`config.mk`:
```
export PLATFORM = asap7
export DESIGN_NAME = fizzbuzz_tx_sequencer
export DESIGN_NICKNAME = d
export VERILOG_FILES = /design/src/rtl/fizzbuzz_tx_sequencer.sv
export SDC_FILE = /design/constraint.sdc
export NUM_CORES = 1
export LEC_CHECK = 0
export ABC_AREA = 1
export BUFFER_PORTS_ARGS = -buffer_cell BUFx2_ASAP7_75t_R
export CORE_MARGIN = 1.5
export CORE_UTILIZATION = 55
export CORNER = BC
export CTS_CLUSTER_SIZE = 40
export DETAILED_ROUTE_END_ITERATION = 12
export GPL_TIMING_DRIVEN = 1
export PLACE_DENSITY = 0.86
export SYNTH_ARGS = -nofsm -noshare
export SYNTH_HDL_FRONTEND = slang
export SYNTH_SLANG_ARGS = --single-unit
```
`constraint.sdc`:
```
# times in ps, capacitances in fF
create_clock -name clk -period 336 [get_ports clk]
set_input_delay 16.8 -clock clk [delete_from_list [all_inputs] [get_ports clk]]
set_output_delay 16.8 -clock clk [all_outputs]
set_load 2 [all_outputs]
```
`src/rtl/fizzbuzz_tx_sequencer.sv`:
```
// fizzbuzz_tx_sequencer
// Drives the shared uart_tx with the FizzBuzz stream for 1..MAX_COUNT. Each
// line ends in CR LF. Bytes go out one per valid/busy handshake. Decimal text
// comes from a BCD counter, and divisibility from mod-3/mod-5 counters, so no
// divider is needed.
// Optional feature: define FIZZBUZZ_XON_XOFF_EN to add XON/XOFF flow control
// from uart_rx (ports i_rx_valid, i_rx_data).
module fizzbuzz_tx_sequencer #(
    parameter int MAX_COUNT = 100,
    parameter int DIGITS    = 3
) (
    input  logic       clk,
    input  logic       rst,
    input  logic       i_start,
    input  logic       i_tx_busy,
`ifdef FIZZBUZZ_XON_XOFF_EN
    input  logic       i_rx_valid,
    input  logic [7:0] i_rx_data,
`endif
    output logic [7:0] o_tx_data,
    output logic       o_tx_valid,
    output logic       o_busy,
    output logic       o_done
);

    // Longest line is either "FizzBuzz" + CR LF or the widest number + CR LF
    localparam int LINE_MAX = (DIGITS + 2 > 10) ? DIGITS + 2 : 10;
    localparam int IDX_W    = $clog2(LINE_MAX + 1);

    localparam logic [63:0] FIZZBUZZ_STR = "FizzBuzz";
    localparam logic [31:0] FIZZ_STR     = "Fizz";
    localparam logic [31:0] BUZZ_STR     = "Buzz";
    localparam logic [7:0]  CR           = 8'h0D;
    localparam logic [7:0]  LF           = 8'h0A;
    localparam logic [7:0]  XON          = 8'h11;
    localparam logic [7:0]  XOFF         = 8'h13;

    typedef logic [DIGITS-1:0][3:0] bcd_t;

    typedef enum logic [2:0] {
        IDLE,
        SEND,
        WAIT_ACK,
        WAIT_IDLE,
        ADVANCE,
        DONE
    } state_t;

    // Elaboration-time binary to BCD conversion for constants
    function automatic bcd_t to_bcd(input int value);
        bcd_t result;
        int   rest;
        result = '0;
        rest   = value;
        for (int i = 0; i < DIGITS; i++) begin
            result[i] = 4'(rest % 10);
            rest      = rest / 10;
        end
        return result;
    endfunction

    // Decimal increment with ripple carry through the digits
    function automatic bcd_t bcd_inc(input bcd_t value);
        bcd_t result;
        logic carry;
        result = value;
        carry  = 1'b1;
        for (int i = 0; i < DIGITS; i++) begin
            if (carry) begin
                if (result[i] == 4'd9) begin
                    result[i] = 4'd0;
                end else begin
                    result[i] = result[i] + 4'd1;
                    carry     = 1'b0;
                end
            end
        end
        return result;
    endfunction

    localparam bcd_t ONE_BCD = to_bcd(1);
    localparam bcd_t MAX_BCD = to_bcd(MAX_COUNT);

    state_t           state;
    bcd_t             bcd;
    logic [1:0]       mod3;
    logic [2:0]       mod5;
    logic [IDX_W-1:0] idx;
    logic             paused;

    logic             fizz;
    logic             buzz;
    logic [IDX_W-1:0] num_digits;
    logic [IDX_W-1:0] line_len;
    logic [3:0]       digit;
    logic [7:0]       cur_char;
    logic             last_char;

    assign fizz      = (mod3 == 2'd0);
    assign buzz      = (mod5 == 3'd0);
    assign last_char = (idx == line_len - IDX_W'(1));

    // Significant digit count, taken from the highest nonzero BCD digit
    always_comb begin
        // NOTE: every combinational output gets a default first, so no path can infer a latch.
        num_digits = IDX_W'(1);
        for (int i = 0; i < DIGITS; i++) begin
            if (bcd[i] != 4'd0) begin
                num_digits = IDX_W'(i + 1);
            end
        end
    end

    // Length of the current line and the character at the current index
    always_comb begin
        cur_char = 8'h00;
        digit    = 4'd0;
        if (fizz && buzz) begin
            line_len = IDX_W'(10);
        end else if (fizz || buzz) begin
            line_len = IDX_W'(6);
        end else begin
            line_len = num_digits + IDX_W'(2);
        end

        // Most significant printed digit sits at index 0
        for (int i = 0; i < DIGITS; i++) begin
            if (int'(num_digits) - 1 - int'(idx) == i) begin
                digit = bcd[i];
            end
        end

        if (idx == line_len - IDX_W'(2)) begin
            cur_char = CR;
        end else if (idx == line_len - IDX_W'(1)) begin
            cur_char = LF;
        end else if (fizz && buzz) begin
            for (int k = 0; k < 8; k++) begin
                if (int'(idx) == k) cur_char = FIZZBUZZ_STR[8*(7-k) +: 8];
            end
        end else if (fizz) begin
            for (int k = 0; k < 4; k++) begin
                if (int'(idx) == k) cur_char = FIZZ_STR[8*(3-k) +: 8];
            end
        end else if (buzz) begin
            for (int k = 0; k < 4; k++) begin
                if (int'(idx) == k) cur_char = BUZZ_STR[8*(3-k) +: 8];
            end
        end else begin
            cur_char = 8'h30 + {4'h0, digit};
        end
    end

    // Sequencer FSM: one strobe per handshake, counters advance after each LF
    always_ff @(posedge clk or posedge rst) begin
        if (rst) begin
            state      <= IDLE;
            o_tx_data  <= 8'h00;
            o_tx_valid <= 1'b0;
            o_busy     <= 1'b0;
            o_done     <= 1'b0;
            bcd        <= ONE_BCD;
            mod3       <= 2'd1;
            mod5       <= 3'd1;
            idx        <= '0;
        end else begin
            // NOTE: state uses non-blocking assignments so every register samples pre-edge values.
            o_tx_valid <= 1'b0;
            o_done     <= 1'b0;
            case (state)
                IDLE: begin
                    if (i_start) begin
                        state  <= SEND;
                        o_busy <= 1'b1;
                        bcd    <= ONE_BCD;
                        mod3   <= 2'd1;
                        mod5   <= 3'd1;
                        idx    <= '0;
                    end
                end
                SEND: begin
                    if (!i_tx_busy && !paused) begin
                        o_tx_valid <= 1'b1;
                        o_tx_data  <= cur_char;
                        state      <= WAIT_ACK;
                    end
                end
                WAIT_ACK: begin
                    if (i_tx_busy) state <= WAIT_IDLE;
                end
                WAIT_IDLE: begin
                    if (!i_tx_busy) state <= ADVANCE;
                end
                ADVANCE: begin
                    if (!last_char) begin
                        idx   <= idx + IDX_W'(1);
                        state <= SEND;
                    end else if (bcd != MAX_BCD) begin
                        bcd   <= bcd_inc(bcd);
                        mod3  <= (mod3 == 2'd2) ? 2'd0 : mod3 + 2'd1;
                        mod5  <= (mod5 == 3'd4) ? 3'd0 : mod5 + 3'd1;
                        idx   <= '0;
                        state <= SEND;
                    end else begin
                        o_done <= 1'b1;
                        o_busy <= 1'b0;
                        state  <= DONE;
                    end
                end
                DONE: begin
                    bcd   <= ONE_BCD;
                    mod3  <= 2'd1;
                    mod5  <= 3'd1;
                    idx   <= '0;
                    state <= IDLE;
                end
                default: state <= IDLE;
            endcase
        end
    end

`ifdef FIZZBUZZ_XON_XOFF_EN
    // Flow-control flag: XOFF pauses and XON resumes; cleared when the run returns to IDLE
    always_ff @(posedge clk or posedge rst) begin
        if (rst) begin
            paused <= 1'b0;
        end else if (state == DONE) begin
            paused <= 1'b0;
        end else if (i_rx_valid && i_rx_data == XOFF) begin
            paused <= 1'b1;
        end else if (i_rx_valid && i_rx_data == XON) begin
            paused <= 1'b0;
        end
    end
`else
    assign paused = 1'b0;
`endif

endmodule
```
# Yosys cells after proc, flatten, opt, wreduce, memory -nomap -nowiden
# Index checks and enable logic that the tools add are counted.
# Widths: inputs -> output; s select.
[totals]
wordCells = 145
register_bits = 35
[classes]
reduce_logical = 18
n_eq_ne = 32
muxes = 71
bitwise = 1
n_addsub = 12
[op_table]
columns = ["operator", "n"]
rows = [
  ["$mux 8", 15],
  ["$mux 4", 14],
  ["$mux 12", 3],
  ["$pmux 12 s3", 1],
  ["$logic_not 32->1", 1],
  ["$eq 4x4->1 const B", 7],
  ["$mux 3", 9],
  ["$ne 2x2->1 const B", 9],
  ["$mux 1", 17],
  ["$add 4x1->4 const B", 4],
  ["$pmux 3 s5", 1],
  ["$mux 7", 2],
  ["$ne 12x9->1 const B", 1],
  ["$pmux 4 s3", 1],
  ["$reduce_and 4->1", 3],
  ["$mux 2", 5],
  ["$reduce_and 5->1", 2],
  ["$eq 3x3->1 const B", 3],
  ["$pmux 3 s3", 1],
  ["$eq 4x3->1 const B", 2],
  ["$eq 4x4->1", 2],
  ["$reduce_bool 4->1", 2],
  ["$add 6x4->7 const A", 1],
  ["$eq 3x2->1 const B", 2],
  ["other kinds (25)", 26],
]

# Longest topological paths before layout
[depth]
word_depth = 18
ltp_mapped = 13
mapped_depth_nobuf = 13

# Worst setup path before layout
# No wires, ideal clock.
[synth_path]
path_kind = "register -> register"
startpoint = "reg bcd[9] (netlist bit)"
endpoint = "reg o_tx_data[1]"
t_required_ps = 320.9
stages_incl_launch_ff = 13
arrival_time_ps = 228.3
setup_slack_ps = 92.6
period_less_slack_ps = 243.4
setup_time_ps = 15.1
cell_sequence = "DFFASRHQNx1 -> NAND2x2 -> INVx3 -> NAND2x2 -> OAI21x1 -> FAx1 -> AND3x1 -> OAI21x1 -> NOR2x1 -> NOR2x1 -> AOI21x1 -> OAI21x1 -> AOI21x1"
[synth_via]
elab_chain_len = 14
elab_cells_between_ends = 23
cone_classes = "add/sub: 6; eq/ne: 4; mux: 11; reduce/logical: 2"
[synth_rtl]
columns = ["item", "line_no", "text"]
rows = [
  ["start: declaration", "85", "bcd_t bcd;"],
  ["start signal: assignment", "199", "bcd <= bcd_inc(bcd);"],
  ["$reduce_bool 4->1", "108", "if (bcd[i] != 4'd0) begin"],
  ["$mux 4", "108", ""],
  ["$sub 4x1->5", "128", "if (int'(num_digits) - 1 - int'(idx) == i) begin"],
  ["$sub 5x5->6", "128", ""],
  ["$logic_not 32->1", "128", ""],
  ["$mux 4 (3 in series)", "128", ""],
  ["$add 6x4->7", "150", "cur_char = 8'h30 + {4'h0, digit};"],
  ["$mux 8", "145", "end else if (buzz) begin"],
  ["$mux 8", "141", "end else if (fizz) begin"],
  ["$mux 8", "137", "end else if (fizz && buzz) begin"],
  ["$mux 8", "135", "end else if (idx == line_len - IDX_W'(1)) begin"],
  ["$mux 8 *", "133", "if (idx == line_len - IDX_W'(2)) begin"],
  ["end signal: assignment", "184", "o_tx_data <= cur_char;"],
  ["end: declaration", "20", "output logic [7:0] o_tx_data,"],
]
# Mark *: on every way between the ends. The rest lies on a longest branch, timed or not.
# A chain may end at the register's enable or synchronous reset.

# Final worst setup path
[layout_path]
startpoint = "reg mod5[1]"
endpoint = "reg bcd[11] (netlist bit)"
[layout_via]
elab_chain_len = 8
elab_cells_between_ends = 9
cone_classes = "add/sub: 1; eq/ne: 2; mux: 2; reduce/logical: 4"
[layout_rtl]
columns = ["item", "line_no", "text"]
rows = [
  ["start: declaration", "87", "logic [2:0] mod5;"],
  ["start signal: assignment", "201", "mod5 <= (mod5 == 3'd4) ? 3'd0 : mod5 + 3'd1;"],
  ["$logic_not 3->1 *", "100", "assign buzz = (mod5 == 3'd0);"],
  ["$logic_or 1x1->1", "120", "end else if (fizz || buzz) begin"],
  ["$mux 4", "120", ""],
  ["$mux 4 *", "118", "if (fizz && buzz) begin"],
  ["$sub 4x1->4 *", "101", "assign last_char = (idx == line_len - IDX_W'(1));"],
  ["$eq 4x4->1 *", "101", ""],
  ["$ne 2x2->1 (no line) *", "--", ""],
  ["$reduce_and 5->1 (no line) *", "--", ""],
]
# Marks and branches as above.

==> impl_metrics.env <==
export IMPL_crit_chain="NAND2x2 -> OAI21x1 -> NOR2x2 -> XOR2x2 -> AOI21x1 -> NAND2x2 -> AOI21x1 -> NAND3x1 -> NAND2x2"
export IMPL_worstReg2RegEnd="bcd[11]$_DFFE_PP0P_"
export IMPL_synth_top_cell_area_share_pct=29.6
export IMPL_start_util_pct=57.0
export IMPL_placed_cell_area_um2=46.8
export IMPL_synth_top_area_cell="DFFASRHQNx1"
export IMPL_dieArea_um2=142
export IMPL_dr_wl_m3_um=428
export IMPL_wire_per_inst_um=1.77
export IMPL_cts_tree="done"
export IMPL_synth_compound_area_share_pct=22.8
export IMPL_cts_max_path_buffers=2
export IMPL_synth_xor_xnor_area_share_pct=3.34
export IMPL_min_period_ps=294
export IMPL_leakagePower_nw=25.0
export IMPL_fp_dieH_um=11.9
export IMPL_final_cell_mix="INVx1, NOR2x1, OAI21x1"
export IMPL_drive_gt1_share_pct=20.7
export IMPL_rows=32
export IMPL_rsz0062_at_grt="false"
export IMPL_synth_seq_cells=34
export IMPL_cts_num_sinks=34
export IMPL_grt_overflow=0
export IMPL_dr_wl_m4_um=84
export IMPL_clock_fmax_mhz=3400
export IMPL_grtUsageTotal_pct=7.32
export IMPL_min_period_over_period_pct=87.4
export IMPL_drt_iter0_markers=39
export IMPL_clkTransAtPathRegs_ps=24
export IMPL_fin_area_um2=47.7
export IMPL_fp_dieW_um=11.9
export IMPL_routedLengthm2_um=282
export IMPL_max_stage_delay_ps=59
export IMPL_synthCells=347
export IMPL_multiInputGateArea_um2=26.6
export IMPL_place_gp_congestion=0.592
export IMPL_synthAdderAreaFrac_pct=0.468
export IMPL_fin_cells=455
export IMPL_max_cap_violations=0
export IMPL_cts_buffers=5
export IMPL_crit_path_end_kind="flop"
export IMPL_seq_area_um2=12.9
export IMPL_synthTopCellsByArea="DFFASRHQNx1, OAI21x1, NOR2x1, NAND3x1, NAND2x1"
export IMPL_vias=3063
export IMPL_rrSetupSlack_ps=42
export IMPL_insertion_delay_ps=38
export IMPL_wirelength_um=807
export IMPL_finalPower_mw=1.28
export IMPL_hold_viol=0
export IMPL_coreArea_um2=76.5
export IMPL_worstPathRequired_ps=361
export IMPL_peakVddDrop_mv=6.68
export IMPL_grt_pass1_wl_mm=1.34
export IMPL_firstDrtPassIters=3
export IMPL_reg2reg_depth=9
export IMPL_dp_cells=446
export IMPL_area_growth_pct=9.53
export IMPL_cp_slowest_cell="DFFASRHQNx1"
export IMPL_crit_path_start_kind="flop"
export IMPL_powerDensity_nw_per_um2=26800
export IMPL_fillers=379
export IMPL_slew_headroom_pct=58.4
export IMPL_hp_class="in2async"
export IMPL_skew_ps=3.64
export IMPL_utilization_pct=62.4
export IMPL_syn_area_per_cell_um2=0.126
export IMPL_finalSetupTns_ps=0
export IMPL_io_pins=15
export IMPL_layout_commonest_cell="INVx1"
export IMPL_reg2reg_from="mod5[1]$_DFFE_PP0P_"
export IMPL_antenna_left=0
export IMPL_htree_levels=2
export IMPL_port_buffers=13
export IMPL_dpl_hpwl_um=636
export IMPL_criticalPathCategory="reg2reg"
export IMPL_cts_repair_resized=0
export IMPL_synthSimpleGateAreaFrac_pct=34.4
export IMPL_first_global_vias=2882
export IMPL_synth_comb_area_leader="simple AND/OR/NAND/NOR gates"
export IMPL_grt_max_degree=21
export IMPL_final_nets=396
export IMPL_ys_seq_area_share_pct=29.6
export IMPL_cp_common_cell="NAND2x2"
export IMPL_outcome="finished clean"
export IMPL_drc=0
export IMPL_ys_warn_count=1
export IMPL_slew_violations=0
export IMPL_worst_path_max_fanout=12
export IMPL_synth_distinct_cells=37
export IMPL_synth_area_um2=43.6
export IMPL_antennaDiodeCount=0
export IMPL_vias_per_cell=6.73
export IMPL_crit_arrival_ps=319
export IMPL_cts_root_buffer="BUFx2"
export IMPL_worst_pin_slew_ps=133
export IMPL_setup_viol_count_final=0
-- stage by stage --
step	setup WS, ps	hold WS, ps
4_1_cts	46.6	3.87
2_1_floorplan	92.6	23.4
5_1_grt	35.8	2.47
3_3_place_gp	57.1	36.5
6_report	42.2	4.37
3_5_place_dp	50.3	36.9
-- cells in the mapped netlist, drive strengths merged --
library cell,instances
TIELO,1
OA211,1
TIEHI,1
NAND2,34
OR3,2
OA21,9
AO221,1
INV,57
AO21,16
OR5,1
FA,1
AND3,18
OR2,1
NAND3,16
NOR3,5
OAI21,35
OAI22,5
AND5,2
NOR2,43
OR4,2
AND2,16
AO32,4
XOR2,9
DFFASRHQN,34
BUF,15
AOI21,18
-- kinds of logic after synthesis --
| logic type | count (synthesis) |
|---|---|
| other | 2 |
| adder cells (fa/ha/maj) | 1 |
| AND/OR/NAND/NOR | 140 |
| AO/OA/AOI/OAI | 89 |
| buffers and inverters | 72 |
| XOR/XNOR | 9 |
| flip-flops | 34 |
-- what timing repair did --
| action | 4_1_cts | 5_1_grt |
|---|---|---|
| endpoints found under the setup margin | 0 | 0 |
| setup buffers | 0 | 0 |
| endpoints found under the hold margin | 2 | 0 |
| hold buffers | 2 | 0 |
-- routing by layer --
layer  share of wire [%]  GRT usage, %  up-vias
M1                     -             -     1172
M2                    35          15.9     1692
M3                    53          16.0      183
M4                    10          2.04       16
M5                   1.5          1.27        0
M6                     0             0        0
M7                     0             0        -
-- final cells by class --
type / instances / share of cell area, %
tap: 64 / 3.91
inverter: 57 / 5.40
multi-input combinational: 239 / 55.7
timing repair buffer: 19 / 3.02
clock buffer: 7 / 1.74
sequential: 34 / 27.0
tie: 35 / 3.21
-- critical path: cells and delay by family, from the launching register on --
kind,cells,cell delay [ps]
compound gates,3,103
xor+xnor,1,26
flops,1,59
simple gates,5,85
-- worst max path at each step --
stage | startpoint | endpoint | slack, ps
floorplan | bcd[9]$_DFFE_PP0P_ | o_tx_data[1]$_DFFE_PP0P_ | 93
global placement | mod3[0]$_DFFE_PP1P_ | bcd[11]$_DFFE_PP0P_ | 57
detailed placement | mod5[1]$_DFFE_PP0P_ | bcd[11]$_DFFE_PP0P_ | 50
CTS | mod5[1]$_DFFE_PP0P_ | bcd[11]$_DFFE_PP0P_ | 47
global route | mod5[1]$_DFFE_PP0P_ | bcd[11]$_DFFE_PP0P_ | 36
finish | mod5[1]$_DFFE_PP0P_ | bcd[11]$_DFFE_PP0P_ | 42
-- state kept, by name, summed over array words and instances, names as in the netlist --
register / count
mod5: 3
o_busy: 1
state: 3
bcd: 12
o_tx_data: 7
mod3: 2
idx: 4
o_done: 1
o_tx_valid: 1
-- where the power goes --
part	switching [mW]	internal, mW
clock	0.0515	0.0601
combinational	0.568	0.334
sequential	0.0656	0.201
No activity file was read; power rests on OpenSTA's default activity.
